**src/rtl/pipe_hazard_ctrl.sv**
```systemverilog
// rtl/pipe_hazard_ctrl.sv - pipeline hazard unit: forwarding select, load-use/MDU stall, branch flush.
// Optional stall counter under PIPE_HAZARD_CTRL_PERF_EN.
module pipe_hazard_ctrl #(
    parameter int REG_AW    = 5,
    parameter int FWD_DEPTH = 3,
    parameter int LOAD_LAT  = 1,
    parameter int MDU_CYC   = 4
) (
    input  logic              clk,
    input  logic              rst,
    input  logic              id_valid,
    input  logic [REG_AW-1:0] id_rs,
    input  logic [REG_AW-1:0] id_rt,
    input  logic              id_rs_used,
    input  logic              id_rt_used,
    input  logic              id_wr,
    input  logic [REG_AW-1:0] id_rd,
    input  logic              id_load,
    input  logic              id_mdu,
    input  logic              br_taken,
    output logic              pc_write,
    output logic              if_write,
    output logic              if_flush,
    output logic              id_ex_bubble,
    output logic [2:0]        fwd_a,
    output logic [2:0]        fwd_b,
`ifdef PIPE_HAZARD_CTRL_PERF_EN
    input  logic              perf_clr,
    output logic [15:0]       stall_cnt,
`endif
    output logic              mdu_busy
);

    localparam int CW = $clog2(MDU_CYC);

    // Index 0 holds the youngest in-flight instruction (EX), index FWD_DEPTH-1 the oldest.
    logic [FWD_DEPTH-1:0] sb_valid;
    logic [FWD_DEPTH-1:0] sb_wr;
    logic [FWD_DEPTH-1:0] sb_load;
    logic [REG_AW-1:0]    sb_rd [FWD_DEPTH];

    logic [CW-1:0] mdu_cnt;
    logic          lu_a;
    logic          lu_b;
    logic          load_use;
    logic          mdu_hold;
    logic          stall;
    logic          issue;

    assign mdu_busy = (mdu_cnt != '0);
    assign mdu_hold = mdu_busy & id_valid;
    assign load_use = lu_a | lu_b;
    assign stall    = load_use | mdu_hold;
    assign issue    = id_valid & ~stall;

    assign pc_write     = ~stall;
    assign if_write     = ~stall;
    assign id_ex_bubble = stall;
    assign if_flush     = br_taken & id_valid & ~stall;

    // Walk oldest to youngest so the youngest match overwrites any older one.
    always_comb begin
        fwd_a = '0;
        fwd_b = '0;
        lu_a  = 1'b0;
        lu_b  = 1'b0;
        for (int k = FWD_DEPTH - 1; k >= 0; k--) begin
            if (sb_valid[k] && sb_wr[k] && (sb_rd[k] == id_rs) && (id_rs != '0) && id_rs_used) begin
                fwd_a = 3'(k + 1);
                lu_a  = sb_load[k] && (k < LOAD_LAT);
            end
            if (sb_valid[k] && sb_wr[k] && (sb_rd[k] == id_rt) && (id_rt != '0) && id_rt_used) begin
                fwd_b = 3'(k + 1);
                lu_b  = sb_load[k] && (k < LOAD_LAT);
            end
        end
    end

    always_ff @(posedge clk or negedge rst) begin
        if (!rst) begin
            sb_valid <= '0;
            sb_wr    <= '0;
            sb_load  <= '0;
            for (int k = 0; k < FWD_DEPTH; k++) begin
                sb_rd[k] <= '0;
            end
        end else begin
            for (int k = FWD_DEPTH - 1; k > 0; k--) begin
                sb_valid[k] <= sb_valid[k-1];
                sb_wr[k]    <= sb_wr[k-1];
                sb_load[k]  <= sb_load[k-1];
                sb_rd[k]    <= sb_rd[k-1];
            end
            sb_valid[0] <= issue;
            sb_wr[0]    <= id_wr;
            sb_load[0]  <= id_load;
            sb_rd[0]    <= id_rd;
        end
    end

    // Issue cycle counts as the first cycle of occupancy, so the counter starts at MDU_CYC-1.
    always_ff @(posedge clk or negedge rst) begin
        if (!rst) begin
            mdu_cnt <= '0;
        end else if (issue && id_mdu) begin
            mdu_cnt <= CW'(MDU_CYC - 1);
        end else if (mdu_cnt != '0) begin
            mdu_cnt <= mdu_cnt - CW'(1);
        end
    end

`ifdef PIPE_HAZARD_CTRL_PERF_EN
    always_ff @(posedge clk or negedge rst) begin
        if (!rst) begin
            stall_cnt <= '0;
        end else if (perf_clr) begin
            stall_cnt <= '0;
        end else if (stall && (stall_cnt != 16'hFFFF)) begin
            stall_cnt <= stall_cnt + 16'd1;
        end
    end
`endif

endmodule

```
**config.mk**
```make
export PLATFORM = ihp-sg13g2
export DESIGN_NAME = pipe_hazard_ctrl
export DESIGN_NICKNAME = d
export VERILOG_FILES = /design/src/rtl/pipe_hazard_ctrl.sv
export SDC_FILE = /design/constraint.sdc
export NUM_CORES = 1
export LEC_CHECK = 0
export BUFFER_PORTS_ARGS = -buffer_cell sg13g2_buf_2
export CAP_MARGIN = 30
export CORE_MARGIN = 24
export CORE_UTILIZATION = 25
export DETAILED_ROUTE_END_ITERATION = 10
export HOLD_SLACK_MARGIN = 0.05
export MAX_ROUTING_LAYER = Metal4
export PLACE_DENSITY = 0.52
export SETUP_SLACK_MARGIN = 0.1
export SLEW_MARGIN = 5
export SYNTH_ARGS = -nofsm -noshare
export SYNTH_HDL_FRONTEND = slang
export SYNTH_SLANG_ARGS = --single-unit
```
**constraint.sdc**
```tcl
create_clock -name clk -period 1.7 [get_ports clk]
set_clock_uncertainty 0.05 [all_clocks]
set_input_delay 0.34 -clock clk [delete_from_list [all_inputs] [get_ports clk]]
set_output_delay 0.34 -clock clk [all_outputs]
set_load 0.01 [all_outputs]
```
==> results of run 1 <==
logic make-up (layout without fill, tap and decap cells):
| group | count (synthesis) | after routing | synth area share [%] |
|---|---|---|---|
| xor+xnor | 28 | 28 | 19.05 |
| compound gates | 14 | 14 | 7.223 |
| other cells | 1 | 2 | 0.3402 |
| buf+inv | 11 | 55 | 3.146 |
| simple gates | 29 | 29 | 15.14 |
| flops | 24 | 24 | 55.10 |
final cells by class:
type                            instances  area, µm²
Timing Repair Buffer                   43      420.9
Clock buffer                            5      72.58
Fill cell                             526       5358
Tie cell                                2      14.52
Multi-Input combinational cell         71      929.0
Inverter                                7      38.10
Sequential cell                        24       1179
cell usage after synthesis (4+ instances only):
library cell / instances / area, µm²
xnor2_1: 4 / 58.06
xor2_1: 24 / 348.4
buf_1: 4 / 29.03
a21oi_1: 4 / 36.29
dfrbpq_1: 24 / 1176
nand2_1: 4 / 29.03
nor4_1: 4 / 43.55
inv_1: 7 / 38.10
nand4_1: 4 / 43.55
nor4_2: 4 / 87.09
routing by layer:
layer / part of all wire, % / track usage, % / wire length (µm) / vias up
Metal5: 0 / - / 0 / -
Metal4: 0.43 / 0 / 19 / 0
Metal3: 52 / 5.783 / 2273 / 8
Metal2: 48 / 6.878 / 2109 / 403
Metal1: - / - / - / 473
where the power goes:
group          internal, mW  switching (mW)
logic                0.0696          0.0732
clock network         0.108           0.111
registers             0.795          0.0179
state kept, by name, indices dropped and copies added, names as in the netlist:
signal    flops
sb_rd        15
sb_load       1
mdu_cnt       2
sb_wr         3
sb_valid      3
worst paths after layout:
kind | start | to | slack (ns) | depth (start not counted)
max | id_rs[2] | id_ex_bubble | 0.07 | 7
min | sb_wr[1] | sb_wr[2] | 0.16 | 0
max reg2reg | sb_rd[12] | mdu_cnt[0] | 0.54 | 6
min reg2reg | sb_wr[1] | sb_wr[2] | 0.16 | 0
max in group asynchronous | rst | sb_rd[3] | 1.01 | 2
min in group asynchronous | rst | sb_rd[12] | 0.32 | 1
per-stage QoR:
step                      setup slack (ns)  instances  util [%]  hold slack, ns
final                              0.07371        152     33.13          0.1554
after global routing               0.03587        152     33.13          0.1642
after CTS                          0.09044        149     31.75          0.1564
after detailed placement           0.02743        139     30.25          0.1444
after global placement             0.06224        139     30.25          0.1431
after floorplan                     0.2543        108         -          0.1419
what timing repair did:
action | in CTS | in global routing
setup buffers | 5 | 3
pin swaps | 7 | 14
resized for setup | 1 | 14
hold endpoints to repair | 0 | 0
endpoints found under the setup margin | 6 | 7
hold buffers | 0 | 0
critical path: stages:
cell and delay (ns):
buf_2 0.10, xor2_1 0.12, nor4_2 0.20, a22oi_1 0.15
nor2_2 0.14, a21o_1 0.10, buf_2 0.08
==> results by group, run 1 <==
Outcome
  • Status: complete, no violations

Floorplanning
  • Row count: 23
  • Chip Width: 140.4 µm
  • I/O pin count: 35
  • Number of tapcells: 0
  • Total core area: 0.008012 mm²
  • Die ar.: 0.01971 mm²
  • DIE HEIGHT: 140.4 µm
  • Effective utilization at floorplan: about a quarter

Layout
  • Share of layout cells above drive strength 1: about a third
  • Ant diodes: 0
  • Area added between synthesis and finish: 24.40%
  • Commonest non-fill, non-tap cell in the layout: buf_2
  • Final nets: 178
  • Highest-count cells in the layout ignoring fill and taps: buf_2, xor2_1, dfrbpq_1
  • Final instance area: 0.002654 mm²

GRT
  • Largest net degree at the start of global routing: 9
  • Vias in the first global route: 968
  • Initial antenna violation count: 0
  • Total GRT Usage: 4.365%
  • Grt total ovfl: 0
  • Global-route wire length before repair: 6624 µm

Route
  • First-iteration detailed-routing DRC count: 16
  • Drt drc: 0
  • Via count: 884
  • Total Routed Length: 4402 µm
  • Avg Vias per Cell: 5.816
  • DRT Pass-1 Iters: 4
  • Wire per inst: just under 30 µm
  • Antenna Violating Nets Remaining: 0

Timing
  • RSZ-0062 raised after global routing: yes
  • Worst Tran Pin Value: 0.2399 ns
  • Setup TNS: 0 ns
  • FMAX: 614.9 MHz
  • Final hold vios: 0
  • Slew Limit Headroom: between 90% and 100%
  • Max-fanout violation count: 0
  • Shortest period the worst path allows: between 1.5 and 2 ns
  • Final Max Slew Viols: 0
  • Finish-stage setup viols: 0
  • Final Cycle Share: between 90% and 100%

Clocking
  • Root Driver: buf_4
  • Total CTS buffers: 5
  • Buffer levels on the longest clock path: 2
  • CTS Sinks: 24
  • Clk slew on worst S/H paths: ~0.040 ns
  • Clock latency on the worst-skew pair: approximately 0.19 ns
  • CTS tree: built
  • Htree depth: 2

Setup path
  • Kind of critical path: primary input to primary output
  • CP Launch Type: primary input
  • Worst Path Arrival: 1.24 ns
  • WP data required: 1.31 ns
  • CP Capture Type: primary output
  • Max FO, Critical Path: 4

Power
  • Pwr dens: 442.8 mW/mm²
  • Tot Pwr: 1.175 mW
  • Peak VDD IR: 2563 µV
  • Static Leak: around 350 nW

Yosys
  • Sequential area share after synthesis: 55.10%
  • Top_reg_cell synth: dfrbpq_1
  • Syn Inst Count: 107
  • Post-Syn Area: 0.002134 mm²
  • Flop and latch count out of synthesis: 24
  • Yosys Warn Count: 1
  • Synth Area per Inst: 19.94 µm²
  • Unique masters post-synth: 21

Flow run
  • Max cap viols: 0

Placement
  • I/O Buffers: 32
  • HPWL after detailed placement: 3633 µm
  • Routability cong.: 0.6556
  • Dpl cell area: 0.002424 mm²

Min path
  • Worst Hold Class: flip-flop to flip-flop
No activity file was read; power rests on OpenSTA's default activity.
==> inputs of run 2 (changes only) <==
--- a/config.mk
+++ b/config.mk
@@ -12,7 +12,7 @@
 export DETAILED_ROUTE_END_ITERATION = 10
 export HOLD_SLACK_MARGIN = 0.05
 export MAX_ROUTING_LAYER = Metal4
-export PLACE_DENSITY = 0.52
+export PLACE_DENSITY = 0.53
 export SETUP_SLACK_MARGIN = 0.1
 export SLEW_MARGIN = 5
 export SYNTH_ARGS = -nofsm -noshare
==> constraint.sdc (replaced) <==
create_clock -name clk -period 1.4 [get_ports clk]
set_clock_uncertainty 0.05 [all_clocks]
set_input_delay 0.28 -clock clk [delete_from_list [all_inputs] [get_ports clk]]
set_output_delay 0.28 -clock clk [all_outputs]
set_load 0.01 [all_outputs]
==> run 2 against run 1 <==
Compared with the run above:
- the run now ends with setup timing unresolved
- clock power increased by 22%
- total power grew 22%
- setup slack worse by 0.17 ns
- critical path depth is the same
- critical path type unchanged
- critical endpoint is now if_flush
- largest power group unchanged
- highest routed layer unchanged
==> results by group, run 2 (same netlist as run 1, synthesis figures left out) <==
Outcome
  • Status: finished, violations left
  • Failing checks: setup timing

Power
  • Static Leak: 340.9 nW (-2.1%)
  • Peak VDD IR: 6994 µV (+170%)
  • Pwr dens: 518.0 mW/mm² (+17%)

Timing
  • Slew Limit Headroom: 91.88% (+1.5 points)
  • Final Cycle Share: 107.2%
  • FMAX: approximately 670 MHz
  • Final worst setup slack: -0.1007 ns (-0.1744 ns)
  • Worst Tran Pin Value: 0.2035 ns (-0.03637 ns)
  • Final hold slack: 0.1228 ns (-0.03261 ns)
  • Final Max Slew Viols: 0 (unchanged)
  • Max-fanout violation count: 0 (unchanged)
  • Final hold vios: 0 (unchanged)
  • Setup TNS: -0.5151 ns (-0.5151 ns)
  • Finish-stage setup viols: 8 (+8)
  • Shortest period the worst path allows: 1.501 ns
  • RSZ-0062 raised after global routing: yes

Clocking
  • Clock latency on the worst-skew pair: 0.19 ns (about the same)
  • Clk slew on worst S/H paths: 0.04 ns (about the same)
  • CTS Sinks: 24 (unchanged)
  • CTS tree: built
  • Total CTS buffers: 5 (unchanged)
  • Cts hold-fix bufs: 0 (unchanged)
  • Buffer levels on the longest clock path: 2 (unchanged)
  • Htree depth: 2 (unchanged)
  • Root Driver: buf_4

Flow run
  • Max cap viols: 0 (unchanged)

Setup path
  • R2R setup slack: 0.27 ns (-0.27 ns)
  • Critical Path End: if_flush
  • Kind of critical path: primary input to primary output
  • WP data required: 1.07 ns (-0.24 ns)
  • Origin of the critical flop-to-flop path: sb_rd[14]
  • Worst Path Arrival: 1.17 ns (-0.07 ns)
  • CP Launch Type: primary input
  • Reg2reg path depth: 6 (unchanged)
  • Worst Setup SP: id_rs[4]
  • Max FO, Critical Path: 5 (+1)
  • R2r endpoint: mdu_cnt[0]
  • CP Capture Type: primary output

Layout
  • Ant diodes: 0 (unchanged)
  • Final Non-Filler Cells: 171 (+13%)
  • Final nets: 197 (+11%)
  • Highest-count cells in the layout ignoring fill and taps: buf_2, buf_1, xor2_1
  • Largest regs: sb_rd (15), sb_valid (3), sb_wr (3)
  • Share of layout cells above drive strength 1: 35.09% (+2.9 points)
  • FILL cells: 521 (-0.95%)
  • Largest register by flop count: sb_rd
  • Commonest non-fill, non-tap cell in the layout: buf_2
  • Multi-input gate area: 927.2 µm² (-0.20%)
  • Area added between synthesis and finish: 29.85%
  • Register area: 0.001196 mm² (+1.4%)
  • Final instance area: 0.002771 mm² (+4.4%)
  • Max reg flops: 15 (unchanged)

Floorplanning
  • Row count: 23 (unchanged)
  • DIE HEIGHT: 140.4 µm (unchanged)
  • Chip Width: 140.4 µm (unchanged)
  • Total core area: 0.008012 mm² (unchanged)
  • Number of tapcells: 0 (unchanged)
  • I/O pin count: 35 (unchanged)
  • Effective utilization at floorplan: 26.63% (unchanged)
  • Die ar.: 0.01971 mm² (unchanged)

Route
  • Metal4 Routed Length: 40 µm (+110%)
  • Total Routed Length: 4535 µm (+3.0%)
  • Antenna Violating Nets Remaining: 0 (unchanged)
  • DRT Pass-1 Iters: 4 (unchanged)
  • Via count: 927 (+4.9%)
  • Wire per inst: 26.52 µm (-8.4%)
  • Metal3 routed WL: 2279 µm (+0.26%)
  • First-iteration detailed-routing DRC count: 27 (+11)
  • Drt drc: 0 (unchanged)
  • WL Metal2: 2215 µm (+5.0%)
  • Avg Vias per Cell: 5.421 (-6.8%)

GRT
  • Grt total ovfl: 0 (unchanged)
  • Total GRT Usage: 4.536% (+0.17 points)
  • Vias in the first global route: 1,030 (+6.4%)
  • Initial antenna violation count: 0 (unchanged)
  • Largest net degree at the start of global routing: 9 (unchanged)
  • Global-route wire length before repair: 6861 µm (+3.6%)

Min path
  • Worst Hold Class: primary input to flip-flop
  • Min-Delay Startpoint: id_rd[1]

Placement
  • Routability cong.: 0.6919 (+5.5%)
  • Dpl cell area: 0.002553 mm² (+5.3%)
  • Placed instance count: 155 (+12%)
  • I/O Buffers: 32 (unchanged)
  • HPWL after detailed placement: 3651 µm (+0.51%)
==> run 2: cell count changes in the layout (fill, tap and decap cells not counted), sizes merged <==
cell,change
buf,+19
==> run 2: stage by stage <==
stage / power [mW] / setup WS (ns) / utilization [%]
2_1_floorplan: 1.074 / 0.1277 / -
3_3_place_gp: 1.155 / -0.1055 / 31.86
3_5_place_dp: 1.160 / -0.1513 / 31.86
4_1_cts: 1.439 / -0.09510 / 33.79
5_1_grt: 1.495 / -0.1710 / 34.58
6_report: 1.435 / -0.1007 / 34.58
==> run 2: what timing repair did <==
action                     in CTS  in global routing
resized for setup               8                  8
pin swaps                      12                  9
setup endpoints to repair       8                  8
gates cloned                    0                  0
setup buffers                   6                  5
==> run 2: cell type report <==
class / instances / area share [%]
flip-flops and latches: 24 / 43.16
multi-input cells: 71 / 33.46
repair buffers: 62 / 18.86
clock buffers: 5 / 2.620
inverters: 7 / 1.375
tie cells: 2 / 0.5239
==> run 2: where the power goes <==
part,switching [mW],internal [mW],total [mW]
combinational,0.0903,0.0850,0.175
sequential,0.0206,0.971,0.992
clock,0.136,0.132,0.268
==> run 2: worst min path at each step <==
| stage | end | slack [ns] | depth (start not counted) |
|---|---|---|---|
| 2_1_floorplan | sb_wr[2] | 0.14 | 0 |
| 3_3_place_gp | sb_valid[2] | 0.14 | 0 |
| 3_5_place_dp | sb_valid[2] | 0.15 | 0 |
| 4_1_cts | sb_rd[11] | 0.12 | 1 |
| 5_1_grt | sb_wr[0] | 0.11 | 1 |
| 6_report | sb_rd[11] | 0.12 | 1 |
==> run 2: worst max-delay path, cell delays in order <==
cell	delay [ns]
buf_2	0.10
nor4_2	0.18
a221oi_1	0.15
a22oi_1	0.15
nor2_2	0.09
nor3_1	0.11
buf_2	0.11
==> run 2: per-layer routing <==
metal   up-vias  track usage, %  part of all wire, %
Metal4        0               0                 0.88
Metal3        8           6.250                   50
Metal5        -               -                    0
Metal2      406           6.831                   49
Metal1      513               -                    -
==> inputs of run 3 (changes only) <==
--- a/config.mk
+++ b/config.mk
@@ -10,7 +10,7 @@
 export CORE_MARGIN = 24
 export CORE_UTILIZATION = 25
 export DETAILED_ROUTE_END_ITERATION = 10
-export HOLD_SLACK_MARGIN = 0.05
+export HOLD_SLACK_MARGIN = 0.15
 export MAX_ROUTING_LAYER = Metal4
 export PLACE_DENSITY = 0.53
 export SETUP_SLACK_MARGIN = 0.1
==> run 3 against run 2 <==
Compared with the run above:
- the flow still finishes with violations (setup timing)
- non-clock buffer count grew 7
- fmax is essentially flat
- sequential power is essentially flat
- setup slack is essentially flat
- sequential share of layout area shrank 1.7 points
- critical path type unchanged
- critical endpoint unchanged
==> results by group, run 3 (same netlist as run 1, synthesis figures left out) <==
Clocking
  • Total CTS buffers: 5 (unchanged)
  • CTS Sinks: 24 (unchanged)
  • Htree depth: 2 (unchanged)
  • Clk slew on worst S/H paths: 0.04 ns (about the same)
  • Buffer levels on the longest clock path: 2 (unchanged)
  • Clock latency on the worst-skew pair: 0.19 ns (about the same)
  • CTS tree: built
  • Root Driver: buf_4

Placement
  • I/O Buffers: 32 (unchanged)
  • Routability cong.: 0.6919 (unchanged)
  • HPWL after detailed placement: 3651 µm (unchanged)

Min path
  • Worst Hold Class: flip-flop to flip-flop

Setup path
  • Max FO, Critical Path: 5 (unchanged)
  • WP data required: 1.07 ns (about the same)
  • Delay-heaviest family, CP: simple AND/OR/NAND/NOR gates
  • CP Cell Sequence: buf_2, nor4_2, a221oi_1, a22oi_1, nor2_2, nor3_1, buf_2
  • CP Capture Type: primary output
  • Kind of critical path: primary input to primary output
  • CP Launch Type: primary input
  • Worst Path Arrival: 1.17 ns (about the same)
  • Buf/Inv on CP: 2 (unchanged)
  • Max incr delay on CP: 0.18 ns (about the same)
  • Most frequent CP cell: buf_2
  • CP max stage cell: nor4_2

Floorplanning
  • Die ar.: 0.01971 mm² (unchanged)
  • I/O pin count: 35 (unchanged)
  • Effective utilization at floorplan: 26.63% (unchanged)
  • Row count: 23 (unchanged)
  • Chip Width: 140.4 µm (unchanged)
  • Total core area: 0.008012 mm² (unchanged)
  • DIE HEIGHT: 140.4 µm (unchanged)
  • Number of tapcells: 0 (unchanged)

Route
  • Drt drc: 0 (unchanged)
  • Wire per inst: 25.69 µm (-3.1%)
  • Total Routed Length: 4573 µm (+0.84%)
  • Antenna Violating Nets Remaining: 0 (unchanged)
  • Avg Vias per Cell: 5.320 (-1.9%)
  • DRT Pass-1 Iters: 4 (unchanged)
  • First-iteration detailed-routing DRC count: 24 (-11%)
  • Via count: 947 (+2.2%)

Timing
  • Shortest period the worst path allows: 1.501 ns (-0.000006000 ns)
  • RSZ-0062 raised after global routing: yes
  • Max-fanout violation count: 0 (unchanged)
  • Slew Limit Headroom: 91.88% (unchanged)
  • Final Cycle Share: 107.2% (about the same)
  • Setup TNS: -0.5147 ns (+0.0003630 ns)
  • Worst Tran Pin Value: 0.2035 ns (-0.0000002384 ns)
  • FMAX: 666.3 MHz (about the same)
  • Final hold vios: 0 (unchanged)
  • Final worst setup slack: -0.1007 ns (+0.000006000 ns)
  • Final Max Slew Viols: 0 (unchanged)
  • Finish-stage setup viols: 8 (unchanged)

Layout
  • Utilization after layout: 36.01% (+1.4 points)
  • Largest regs: sb_rd (15), sb_valid (3), sb_wr (3)
  • Area added between synthesis and finish: 35.20%
  • Commonest non-fill, non-tap cell in the layout: buf_2
  • Final nets: 204 (+3.6%)
  • Max reg flops: 15 (unchanged)
  • Share of layout cells above drive strength 1: 33.71% (-1.4 points)
  • Ant diodes: 0 (unchanged)
  • Largest register by flop count: sb_rd
  • Highest-count cells in the layout ignoring fill and taps: buf_2, buf_1, xor2_1

GRT
  • Vias in the first global route: 1,064 (+3.3%)
  • Largest net degree at the start of global routing: 9 (unchanged)
  • Total GRT Usage: 4.607% (+0.071 points)
  • Initial antenna violation count: 0 (unchanged)
  • Global-route wire length before repair: 7012 µm (+2.2%)
  • Grt total ovfl: 0 (unchanged)

Power
  • Pwr dens: 502.0 mW/mm² (-3.1%)
  • Peak VDD IR: 6996 µV (about the same)
  • Tot Pwr: 1.448 mW (+0.91%)
  • Static Leak: 336.6 nW (-1.3%)

Outcome
  • Status: finished, violations left
  • Failing checks: setup timing

Flow run
  • Max cap viols: 0 (unchanged)
-- run 3: changes by cell type in the layout (fill, tap and decap cells not counted), sizes merged --
cell / before / now
dlygate4sd3: 0 / 7
-- run 3: worst register-to-register path, stage delays in order (launching register included) --
cell and delay, ns:
dfrbpq_2 0.20, or2_1 0.11, a221oi_1 0.19, a22oi_1 0.16
buf_1 0.10, o21ai_1 0.12, a21oi_1 0.09
-- run 3: layout make-up --
class | instances | area (µm²)
Clock buffer | 5 | 72.58
Fill cell | 513 | 5127
Inverter | 7 | 38.10
Multi-Input combinational cell | 71 | 927.2
Sequential cell | 24 | 1196
Tie cell | 2 | 14.52
Timing Repair Buffer | 69 | 636.9
-- run 3: path summary, 6_finish.rpt --
path / cells past startpoint / endpoint / startpoint / slack (ns)
worst max-delay path: 7 / if_flush / id_rs[4] / -0.10
max in group asynchronous: 2 / sb_valid[2] / rst / 0.78
worst min-delay path: 0 / sb_valid[2] / sb_valid[1] / 0.16
min in group asynchronous: 1 / sb_rd[11] / rst / 0.24
worst min register to register: 0 / sb_valid[2] / sb_valid[1] / 0.16
worst max register to register: 6 / mdu_cnt[0] / sb_rd[14] / 0.27
-- run 3: routing by layer --
layer,global-route usage (%),wire (µm)
Metal4,0,34
Metal2,7.019,2265
Metal5,-,0
Metal3,6.286,2274
-- run 3: power by group --
part | total [mW] | internal, mW | switching [mW]
Combinational | 0.187 | 0.0954 | 0.0915
Clock | 0.270 | 0.132 | 0.138
Sequential | 0.992 | 0.971 | 0.0206
Total | 1.45 | 1.20 | 0.250
-- run 3: through the flow --
step / instance area, µm² / worst slack, ns / std cells / hold slack (ns)
floorplan: 2146 / 0.1277 / 108 / 0.1419
global placement: 2553 / -0.1055 / 155 / 0.1440
detailed placement: 2553 / -0.1513 / 155 / 0.1455
CTS: 2821 / -0.09510 / 173 / 0.1571
global route: 2885 / -0.1710 / 178 / 0.1633
finish: 2885 / -0.1007 / 178 / 0.1555
-- run 3: timing repair --
action	in CTS	in global routing
hold buffers	7	0
resized for setup	8	8
endpoints found under the setup margin	8	8
setup buffers	6	5
pin swaps	12	9
hold endpoints to repair	7	0
